## src/rtl/div_pkg.sv

```systemverilog
// Shared definitions for the sequential non-restoring divider.
// Signed support in div_seq_ctrl is enabled with the DIV_SIGNED_EN macro.
package div_pkg;

    localparam int DIV_REG_SIZE = 32;
    localparam int DIV_CNT_W    = $clog2(DIV_REG_SIZE) + 1;
    localparam int DIV_LATENCY  = DIV_REG_SIZE + 2;

    typedef enum logic [1:0] {
        IDLE,
        CALC,
        FIX,
        DONE
    } div_state_e;

    function automatic int div_cnt_w(input int w);
        return $clog2(w) + 1;
    endfunction

endpackage

```

## src/rtl/div_nr_step.sv

```systemverilog
// One combinational non-restoring division step.
// The partial remainder is (W+1)-bit two's complement.
module div_nr_step #(
    parameter int W = 32
) (
    input  logic [W:0]   i_p,
    input  logic         i_q_msb,
    input  logic [W-1:0] i_d,
    output logic [W:0]   o_p_new,
    output logic         o_q_bit
);

    logic [W:0] w_s;
    logic [W:0] w_d;

    assign w_s = {i_p[W-1:0], i_q_msb};
    assign w_d = {1'b0, i_d};

    // Intermediate wrap of w_s is harmless: the true result always fits.
    assign o_p_new = i_p[W] ? (w_s + w_d) : (w_s - w_d);
    assign o_q_bit = ~o_p_new[W];

endmodule

```

## src/rtl/div_seq_ctrl.sv

```systemverilog
// Start/busy/done sequencer around the non-restoring divide step.
// Define DIV_SIGNED_EN to add the signed_op port and sign handling.
module div_seq_ctrl
    import div_pkg::*;
#(
    parameter int REG_SIZE = DIV_REG_SIZE
) (
    input  logic                clk,
    input  logic                rst_n,
    input  logic                start,
    input  logic [REG_SIZE-1:0] dividend,
    input  logic [REG_SIZE-1:0] divisor,
`ifdef DIV_SIGNED_EN
    input  logic                signed_op,
`endif
    output logic                busy,
    output logic                done,
    output logic [REG_SIZE-1:0] quotient,
    output logic [REG_SIZE-1:0] remainder,
    output logic                div_by_zero
);

    localparam int CNT_W = div_cnt_w(REG_SIZE);

    div_state_e r_state;
    div_state_e w_next;

    logic [REG_SIZE:0]   r_p;
    logic [REG_SIZE-1:0] r_q;
    logic [REG_SIZE-1:0] r_d;
    logic [CNT_W-1:0]    r_cnt;
    logic [REG_SIZE-1:0] r_quo;
    logic [REG_SIZE-1:0] r_rem;
    logic                r_dbz;
    logic                r_busy;
    logic                r_done;

    logic                w_d_zero;
    logic                w_last;
    logic [REG_SIZE:0]   w_p_new;
    logic                w_q_bit;
    logic [REG_SIZE-1:0] w_p_fix;
    logic [REG_SIZE-1:0] w_dvd_mag;
    logic [REG_SIZE-1:0] w_dvs_mag;
    logic [REG_SIZE-1:0] w_quo_fix;
    logic [REG_SIZE-1:0] w_rem_fix;

    assign w_d_zero = (divisor == '0);
    assign w_last   = (r_cnt == CNT_W'(REG_SIZE - 1));

    div_nr_step #(
        .W(REG_SIZE)
    ) u_step (
        .i_p     (r_p),
        .i_q_msb (r_q[REG_SIZE-1]),
        .i_d     (r_d),
        .o_p_new (w_p_new),
        .o_q_bit (w_q_bit)
    );

    // Corrected remainder is always below D, so REG_SIZE bits suffice.
    assign w_p_fix = r_p[REG_SIZE] ? (r_p[REG_SIZE-1:0] + r_d)
                                   : r_p[REG_SIZE-1:0];

`ifdef DIV_SIGNED_EN
    logic w_dvd_neg;
    logic w_dvs_neg;
    logic r_neg_q;
    logic r_neg_r;

    assign w_dvd_neg = signed_op & dividend[REG_SIZE-1];
    assign w_dvs_neg = signed_op & divisor[REG_SIZE-1];
    assign w_dvd_mag = w_dvd_neg ? (~dividend + 1'b1) : dividend;
    assign w_dvs_mag = w_dvs_neg ? (~divisor + 1'b1) : divisor;
    // MIN / -1 needs no special case: |MIN| / 1 negated wraps back to MIN.
    assign w_quo_fix = r_neg_q ? (~r_q + 1'b1) : r_q;
    assign w_rem_fix = r_neg_r ? (~w_p_fix + 1'b1) : w_p_fix;

    always_ff @(posedge clk or negedge rst_n) begin
        if (!rst_n) begin
            r_neg_q <= 1'b0;
            r_neg_r <= 1'b0;
        end else if (r_state == IDLE && start) begin
            r_neg_q <= w_dvd_neg ^ w_dvs_neg;
            r_neg_r <= w_dvd_neg;
        end
    end
`else
    assign w_dvd_mag = dividend;
    assign w_dvs_mag = divisor;
    assign w_quo_fix = r_q;
    assign w_rem_fix = w_p_fix;
`endif

    always_comb begin
        w_next = r_state;
        unique case (r_state)
            IDLE: begin
                if (start) begin
                    w_next = w_d_zero ? DONE : CALC;
                end
            end
            CALC: begin
                if (w_last) begin
                    w_next = FIX;
                end
            end
            FIX:     w_next = DONE;
            DONE:    w_next = IDLE;
            default: w_next = IDLE;
        endcase
    end

    always_ff @(posedge clk or negedge rst_n) begin
        if (!rst_n) begin
            r_state <= IDLE;
            r_busy  <= 1'b0;
            r_done  <= 1'b0;
        end else begin
            r_state <= w_next;
            r_busy  <= (w_next != IDLE);
            r_done  <= (w_next == DONE);
        end
    end

    always_ff @(posedge clk or negedge rst_n) begin
        if (!rst_n) begin
            r_p   <= '0;
            r_q   <= '0;
            r_d   <= '0;
            r_cnt <= '0;
            r_quo <= '0;
            r_rem <= '0;
            r_dbz <= 1'b0;
        end else begin
            unique case (r_state)
                IDLE: begin
                    if (start) begin
                        r_p   <= '0;
                        r_q   <= w_dvd_mag;
                        r_d   <= w_dvs_mag;
                        r_cnt <= '0;
                        if (w_d_zero) begin
                            r_quo <= '1;
                            r_rem <= dividend;
                            r_dbz <= 1'b1;
                        end
                    end
                end
                CALC: begin
                    r_p   <= w_p_new;
                    r_q   <= {r_q[REG_SIZE-2:0], w_q_bit};
                    r_cnt <= r_cnt + 1'b1;
                end
                FIX: begin
                    r_p   <= {1'b0, w_p_fix};
                    r_quo <= w_quo_fix;
                    r_rem <= w_rem_fix;
                    r_dbz <= 1'b0;
                end
                default: begin
                end
            endcase
        end
    end

    assign busy        = r_busy;
    assign done        = r_done;
    assign quotient    = r_quo;
    assign remainder   = r_rem;
    assign div_by_zero = r_dbz;

endmodule

```

## config.mk

```make
export PLATFORM = ihp-sg13g2
export DESIGN_NAME = div_seq_ctrl
export DESIGN_NICKNAME = d
export VERILOG_FILES = /design/src/rtl/div_pkg.sv /design/src/rtl/div_nr_step.sv /design/src/rtl/div_seq_ctrl.sv
export SDC_FILE = /design/constraint.sdc
export NUM_CORES = 1
export LEC_CHECK = 0
export BUFFER_PORTS_ARGS = -buffer_cell sg13g2_buf_2
export CORE_MARGIN = 24
export CORE_UTILIZATION = 50
export DETAILED_ROUTE_END_ITERATION = 12
export PLACE_DENSITY = 0.7
export SLEW_MARGIN = 10
export SYNTH_ARGS = -nofsm -noshare
export SYNTH_HDL_FRONTEND = slang
export SYNTH_SLANG_ARGS = --single-unit
```

## constraint.sdc

```tcl
create_clock -name clk -period 3.9 [get_ports clk]
set_input_delay 0.39 -clock clk [delete_from_list [all_inputs] [get_ports clk]]
set_output_delay 0.39 -clock clk [all_outputs]
set_load 0.01 [all_outputs]
```

-- Yosys cells after proc, flatten, opt, wreduce, memory -nomap -nowiden
Index checks and enable logic that the tools add are counted.
W data, S select, Z words.
- bits in registers: 172
- bits in latches: 0
- bits in writable memories: 0
- bits in read-only memories: 0
- bits of input ports: 67
- word-level logic and storage cells: 53
- memories: 0
- add/sub/neg operators: 4
- multipliers: 0
- divide/modulo/power cells: 0
- $lt $le $gt $ge: 0
- eq/ne operators: 7
- shifts and indexed selects: 0
- mux-type cells: 21
- bitwise operators: 1
- reduce and logical (&&, ||, !) cells: 10
- operators by type and width (operator ; number):
    $mux W32 ; 6
    $pmux W32 S2 ; 3
    $pmux W33 S3 ; 1
    $mux W33 ; 2
    $add A33 B32 Y33 ; 1
    $sub A33 B32 Y33 ; 1
    $add A32 B32 Y32 ; 1
    $logic_not A32 Y1 ; 1
    $pmux W6 S2 ; 1
    $pmux W2 S4 ; 1
    $add A6 B1 Y6 const B ; 1
    $eq A2 B2 Y1 const B ; 3
    $eq A6 B5 Y1 const B ; 1
    $mux W2 ; 3
    $mux W6 ; 1
    $reduce_and A2 Y1 ; 3
    $reduce_bool A2 Y1 ; 3
    $ne A2 B2 Y1 const B ; 2
    $reduce_and A3 Y1 ; 1
    $reduce_bool A3 Y1 ; 1
    $eq A2 B1 Y1 const B ; 1
    $logic_not A2 Y1 ; 1
    $mux W1 ; 2
    $pmux W1 S2 ; 1
    $not A1 Y1 ; 1

-- Depth between registers and ports, before layout
- depth after elaboration: 5
- gate-level depth with buffers: 24

-- Hierarchy
From an unflattened synthesis, not the netlist that was laid out.
- cell total of the unflattened synthesis: 1800
- area total of the unflattened synthesis: 24894.1 um2
- modules (own cells, without submodules) (module ; times used ; cells an instance ; area an instance (um2) ; seq. area each (um2)):
    div_seq_ctrl ; 1 ; 1275 ; 19491.2 ; 8426.1
    div_nr_step ; 1 ; 525 ; 5402.9 ; 0.0

-- Worst setup path after synthesis
OpenSTA, ideal clock, no wires.
- path kind: register to register
- start point: reg r_d[3]
- end point: reg r_q[0]
- library setup time: 132 ps
- arrival time: 2843 ps
- required time: 3768 ps
- slack: 925 ps
- cell stages (with the launch flop): 23
- path buffers: 5
- path through: dfrbpq_1 > buf_8 > or4_1 > buf_8 > nor2_1 > buf_4 > mux2_1 > nor4_1 > and4_1 > and3_1 > a221oi_1 > a221oi_1 > a21oi_2 > nor4_1 > or4_1 > buf_4 > a221oi_1 > nand4_1 > nand3_1 > buf_8 > and2_1 > o21ai_1 > nand4_1
- cells in the longest elaborated chain, start to end: 4
- elaborated cells between the ends (all ways): 5
- classes of those cells: add/sub: 2; mux: 2; bitwise: 1
- ends and longest elaborated chain (element ; RTL line ; RTL):
    start: declaration ; div_seq_ctrl.sv:30 ; logic [REG_SIZE-1:0] r_d;
    start signal: assignment ; div_seq_ctrl.sv:141 ; r_d <= w_dvs_mag;
    $sub A33 B32 Y33 / $add A33 B32 Y33 (equally long branches) ; div_nr_step.sv:20 ; assign o_p_new = i_p[W] ? (w_s + w_d) : (w_s - w_d);
    $mux W33 * ; div_nr_step.sv:20 ;
    $not A1 Y1 * ; div_nr_step.sv:21 ; assign o_q_bit = ~o_p_new[W];
    $pmux W32 S2 * ; div_seq_ctrl.sv:136 ; unique case (r_state)
    end signal: assignment ; div_seq_ctrl.sv:140 ; r_q <= w_dvd_mag;
    end signal: assignment ; div_seq_ctrl.sv:152 ; r_q <= {r_q[REG_SIZE-2:0], w_q_bit};
    end: declaration ; div_seq_ctrl.sv:29 ; logic [REG_SIZE-1:0] r_q;
Mark *: on every way between the ends. The rest lies on a longest branch, timed or not.
A chain may end at the register's enable or synchronous reset.

-- Final worst setup path
- start point: reg r_d[6]
- end point: reg r_q[0]
The elaborated chain is that of the path after synthesis.

==> flow_summary.html <==
<table>
<tr><th>Metric</th><th>Value</th></tr>
<tr><th colspan="2">Synth</th></tr>
<tr><td>Number of synthesis warnings</td><td>1</td></tr>
<tr><td>Number of library cell types mapped by synthesis</td><td>37</td></tr>
<tr><td>Portion of the post-synthesis area used by sequential elements</td><td>a little over a third</td></tr>
<tr><td>Mean cell area of the mapped netlist</td><td>around 14 sq um</td></tr>
<tr><td>Post-Syn Nets</td><td>about 1700</td></tr>
<tr><td>Most common library cells after synthesis</td><td>o21ai_1 (193), nand2_1 (192), dfrbpq_1 (172), nor2_1 (160), buf_1 (114)</td></tr>
<tr><td>Most area-hungry cell type in the Yosys netlist</td><td>dfrbpq_1</td></tr>
<tr><td>Top post-synthesis cells by area</td><td>dfrbpq_1 (36%), o21ai_1 (7.5%), xnor2_1 (6.5%), nand2_1 (6.0%), nor2_1 (5.0%)</td></tr>
<tr><td>Synthesized-area fraction occupied by ao, oa, aoi and oai cells</td><td>18.3%</td></tr>
<tr><td>Proportion of synthesized area in mux cells</td><td>about 4.6%</td></tr>
<tr><td>Dominant combinational cell family by area after synthesis</td><td>simple AND/OR/NAND/NOR gates</td></tr>
<tr><td>Synthesized instance count</td><td>1679</td></tr>
<tr><td>Post-synthesis cell area</td><td>roughly 23000 sq um</td></tr>
<tr><td>Area share of xor/xnor cells in the synthesized design</td><td>between 8 and 9%</td></tr>
<tr><td>Dominant synthesized flop cell</td><td>dfrbpq_1</td></tr>
<tr><td>Leading cell type by number of instances after synthesis</td><td>o21ai_1</td></tr>
<tr><td>Synth Register Bits</td><td>between 150 and 200</td></tr>
<tr><td>Post-synthesis simple-gate area fraction</td><td>23.1%</td></tr>
<tr><td>Share of the synthesized area in the top cell type</td><td>a little over a third</td></tr>
<tr><th colspan="2">Final layout</th></tr>
<tr><td>Multi-input logic area</td><td>about 13000 sq um</td></tr>
<tr><td>Sequential cell area</td><td>between 8000 and 9000 sq um</td></tr>
<tr><td>Ratio of cells with drive above 1 in the final layout</td><td>about 11%</td></tr>
<tr><td>Number of filler cells placed in the layout</td><td>~2600</td></tr>
<tr><td>Number of antenna diodes</td><td>0</td></tr>
<tr><td>Number of nets in the layout</td><td>between 1500 and 2000</td></tr>
<tr><td>Core occupancy in the finished layout</td><td>a little under three fifths</td></tr>
<tr><td>Synthesis-to-layout area growth</td><td>9.64%</td></tr>
<tr><td>Non-Filler Instances</td><td>between 1500 and 2000</td></tr>
<tr><td>Design area</td><td>25500 sq um</td></tr>
<tr><th colspan="2">Placed design</th></tr>
<tr><td>Placed Area</td><td>approximately 24000 sq um</td></tr>
<tr><td>Post-DP HPWL</td><td>41700 um</td></tr>
<tr><td>Post-place setup slack</td><td>around 0.47 ns</td></tr>
<tr><td>Final estimated routing congestion in global placement</td><td>~0.56</td></tr>
<tr><td>Buffers on Ports</td><td>~130</td></tr>
<tr><td>Cells after DPL</td><td>1800</td></tr>
<tr><th colspan="2">Route</th></tr>
<tr><td>Total wire length</td><td>51500 um</td></tr>
<tr><td>Violation count after the first detailed-routing iteration</td><td>between 700 and 800</td></tr>
<tr><td>DRT antenna net count</td><td>0</td></tr>
<tr><td>First-pass detailed-route iteration total</td><td>5</td></tr>
<tr><td>Routed via count divided by cell count</td><td>roughly 6.4</td></tr>
<tr><td>Post-route DRC</td><td>0</td></tr>
<tr><td>Vias after detailed routing</td><td>~12000</td></tr>
<tr><td>Detailed-route wire length per cell</td><td>approximately 28 um</td></tr>
<tr><th colspan="2">Worst setup path</th></tr>
<tr><td>Family with the most delay on the worst path</td><td>simple AND/OR/NAND/NOR gates</td></tr>
<tr><td>Critical Path Fanout Max</td><td>7</td></tr>
<tr><td>Highest cell delay on the worst timing path</td><td>~0.31 ns</td></tr>
<tr><td>Sum of buffers and inverters on the critical path</td><td>0</td></tr>
<tr><td>Arrival time at the worst endpoint</td><td>between 3 and 4 ns</td></tr>
<tr><td>Crit path top cell by count</td><td>a221oi_1</td></tr>
<tr><td>Series of cell instances along the critical path</td><td>or4_1, nor2_1, mux2_1, nor4_1, and4_1, and3_1, a221oi_1, a221oi_1, a21oi_2, nor4_1, or4_1, a221oi_1, nand4_1, nand3_1, and2_1, o21ai_1, nand4_1</td></tr>
<tr><td>Type of origin of the critical path</td><td>flop</td></tr>
<tr><td>Data required time of the critical path</td><td>4.14 ns</td></tr>
<tr><td>Setup crit end kind</td><td>flop</td></tr>
<tr><td>Slowest cell on crit path</td><td>nor4_1</td></tr>
<tr><td>Worst Setup Path Type</td><td>reg -&gt; reg</td></tr>
<tr><th colspan="2">CTS</th></tr>
<tr><td>Cts hold-fix bufs</td><td>0</td></tr>
<tr><td>Clock-pin transition on the worst setup and hold timing paths</td><td>roughly 0.03 ns</td></tr>
<tr><td>CTS tree</td><td>done</td></tr>
<tr><td>Number of setup buffers added after CTS</td><td>0</td></tr>
<tr><td>Root Driver</td><td>buf_8</td></tr>
<tr><td>Maximum buffer depth of the clock tree</td><td>3</td></tr>
<tr><td># H-tree levels</td><td>5</td></tr>
<tr><td>CTS-repair resized insts</td><td>0</td></tr>
<tr><td>Number of clock sinks seen by CTS</td><td>172</td></tr>
<tr><td>Clock latency of the later-clocked register in the worst-skew pair</td><td>between 0.3 and 0.4 ns</td></tr>
<tr><td>CTS Buf Count</td><td>49</td></tr>
<tr><th colspan="2">STA</th></tr>
<tr><td>Worst hold margin</td><td>between 0.15 and 0.2 ns</td></tr>
<tr><td>Final worst path period need</td><td>approximately 3.5 ns</td></tr>
<tr><td>Final Hold Vio Count</td><td>0</td></tr>
<tr><td>Pins over their fanout limit</td><td>1</td></tr>
<tr><td>Unrepaired setup endpoints after global routing</td><td>false</td></tr>
<tr><td>Post-route setup slack</td><td>0.408 ns</td></tr>
<tr><td>Least-Margin Pin Slew</td><td>between 0.4 and 0.5 ns</td></tr>
<tr><td>Final setup violating endpoints</td><td>0</td></tr>
<tr><td>Total negative slack</td><td>0 ns</td></tr>
<tr><td>Tcrit/Tclk final</td><td>just under 90%</td></tr>
<tr><td>Relative max-transition margin</td><td>around four fifths</td></tr>
<tr><td>Fmax achieved</td><td>~290 MHz</td></tr>
<tr><td>Final Max Tran Viols</td><td>0</td></tr>
<tr><td>Worst setup skew after layout</td><td>0.0118 ns</td></tr>
<tr><th colspan="2">Floorplan</th></tr>
<tr><td>Die Y-Extent</td><td>264 um</td></tr>
<tr><td>Std cell rows</td><td>56</td></tr>
<tr><td>Area of the core region</td><td>about 46000 sq um</td></tr>
<tr><td>Total die area</td><td>69600 sq um</td></tr>
<tr><td>Die extent in x</td><td>about 260 um</td></tr>
<tr><td>Well-tap cell count</td><td>0</td></tr>
<tr><td>Effective utilization at floorplan</td><td>51.0%</td></tr>
<tr><td>Top Ports</td><td>~130</td></tr>
<tr><th colspan="2">Hold path</th></tr>
<tr><td>Hold Crit Class</td><td>in -&gt; reg</td></tr>
<tr><th colspan="2">Run</th></tr>
<tr><td>Max Cap Violations</td><td>0</td></tr>
<tr><th colspan="2">Global routing</th></tr>
<tr><td>Combined global-route utilization of all metal layers</td><td>approximately a tenth</td></tr>
<tr><td>Pin count of the biggest net entering global routing</td><td>17</td></tr>
<tr><td>First-pass GRT wire length</td><td>79000 um</td></tr>
<tr><td>Vias in the first global route</td><td>between 10000 and 15000</td></tr>
<tr><td>Initial antenna violation count</td><td>0</td></tr>
<tr><td>Remaining global-route overflow</td><td>0</td></tr>
<tr><th colspan="2">Pwr</th></tr>
<tr><td>Total power density per cell area</td><td>roughly 430 nW/um^2</td></tr>
<tr><td>Maximum vdd ir drop</td><td>26600 uV</td></tr>
<tr><td>Overall power after layout</td><td>approximately 11 mW</td></tr>
<tr><td>Static power due to leakage</td><td>1390 nW</td></tr>
<tr><th colspan="2">Outcome</th></tr>
<tr><td>Status</td><td>finished, violations left</td></tr>
<tr><td>Failing checks</td><td>fanout limit</td></tr>
</table>
-- power breakdown --
part | total, mW | switching [mW] | internal (mW)
Combinational | 5.65 | 3.21 | 2.44
Sequential | 3.59 | 0.379 | 3.21
Clock | 1.83 | 0.607 | 1.23
-- tightest hold or removal path, cell delays in order --
cell,delay (ns)
buf_2,0.06
nand2_1,0.03
o21ai_1,0.04
-- per-layer routing --
layer / global-route usage [%] / routed length, um / vias to the layer above
Metal4: 0.0436 / 1660 / 4
Metal3: 17.4 / 25800 / 314
Metal1: - / - / 6173
Metal2: 21.5 / 24000 / 5395
Metal5: 0.0399 / 111 / -
-- flip-flops by register name (all words and copies together), names as in the netlist --
register and flops:
r_state 2, done 1, busy 1, r_cnt 6, quotient 32, r_p 33, r_q 32, r_d 32
div_by_zero 1, remainder 32
-- placed cells by master, fill, tap and decap left out, types with 19 or more instances in the layout --
cell type  netlist  final
buf_8           11     33
a221oi_1        26     26
nand3_1         56     56
and2_1          38     38
nor3_1          22     22
a22oi_1         61     61
nor2b_1         24     24
xnor2_1        105    105
o21ai_1        193    193
a21oi_1        103    103
mux2_1          48     48
buf_1          114    170
nor2_1         160    160
a21o_1          36     36
nand2b_1        25     25
nand2_1        192    192
or2_1           23     23
xor2_1          26     26
nand4_1         19     19
nor4_1          21     21
dfrbpq_1       172    172
inv_1           85     97
buf_2           34    134
-- kinds of logic (layout without fill, tap and decap cells) --
group / after synthesis / in the layout
buf+inv: 271 / 453
flops: 172 / 172
mux: 53 / 53
xor+xnor: 131 / 131
compound gates: 424 / 424
simple gates: 628 / 628
-- worst paths after layout --
| kind | cells past startpoint | slack (ns) | startpoint | end |
|---|---|---|---|---|
| hold / removal | 3 | 0.19 | divisor[16] | r_d[16] |
| hold reg to reg | 1 | 0.31 | r_cnt[2] | r_cnt[2] |
| setup / recovery | 17 | 0.41 | r_d[6] | r_q[0] |
| max in group asynchronous | 5 | 2.54 | rst_n | r_d[4] |
| min in group asynchronous | 1 | 0.28 | rst_n | remainder[29] |
| setup reg to reg | 17 | 0.41 | r_d[6] | r_q[0] |
-- area by class of cell --
| class | count | area share [%] |
|---|---|---|
| Inverter | 88 | 1.90 |
| Clock buffer | 49 | 5.89 |
| Timing Repair Buffer | 304 | 9.60 |
| Sequential cell | 172 | 33.0 |
| Multi-Input combinational cell | 1236 | 49.3 |
| Clock inverter | 12 | 0.256 |
Note: power is estimated with default switching activity, not from simulation.
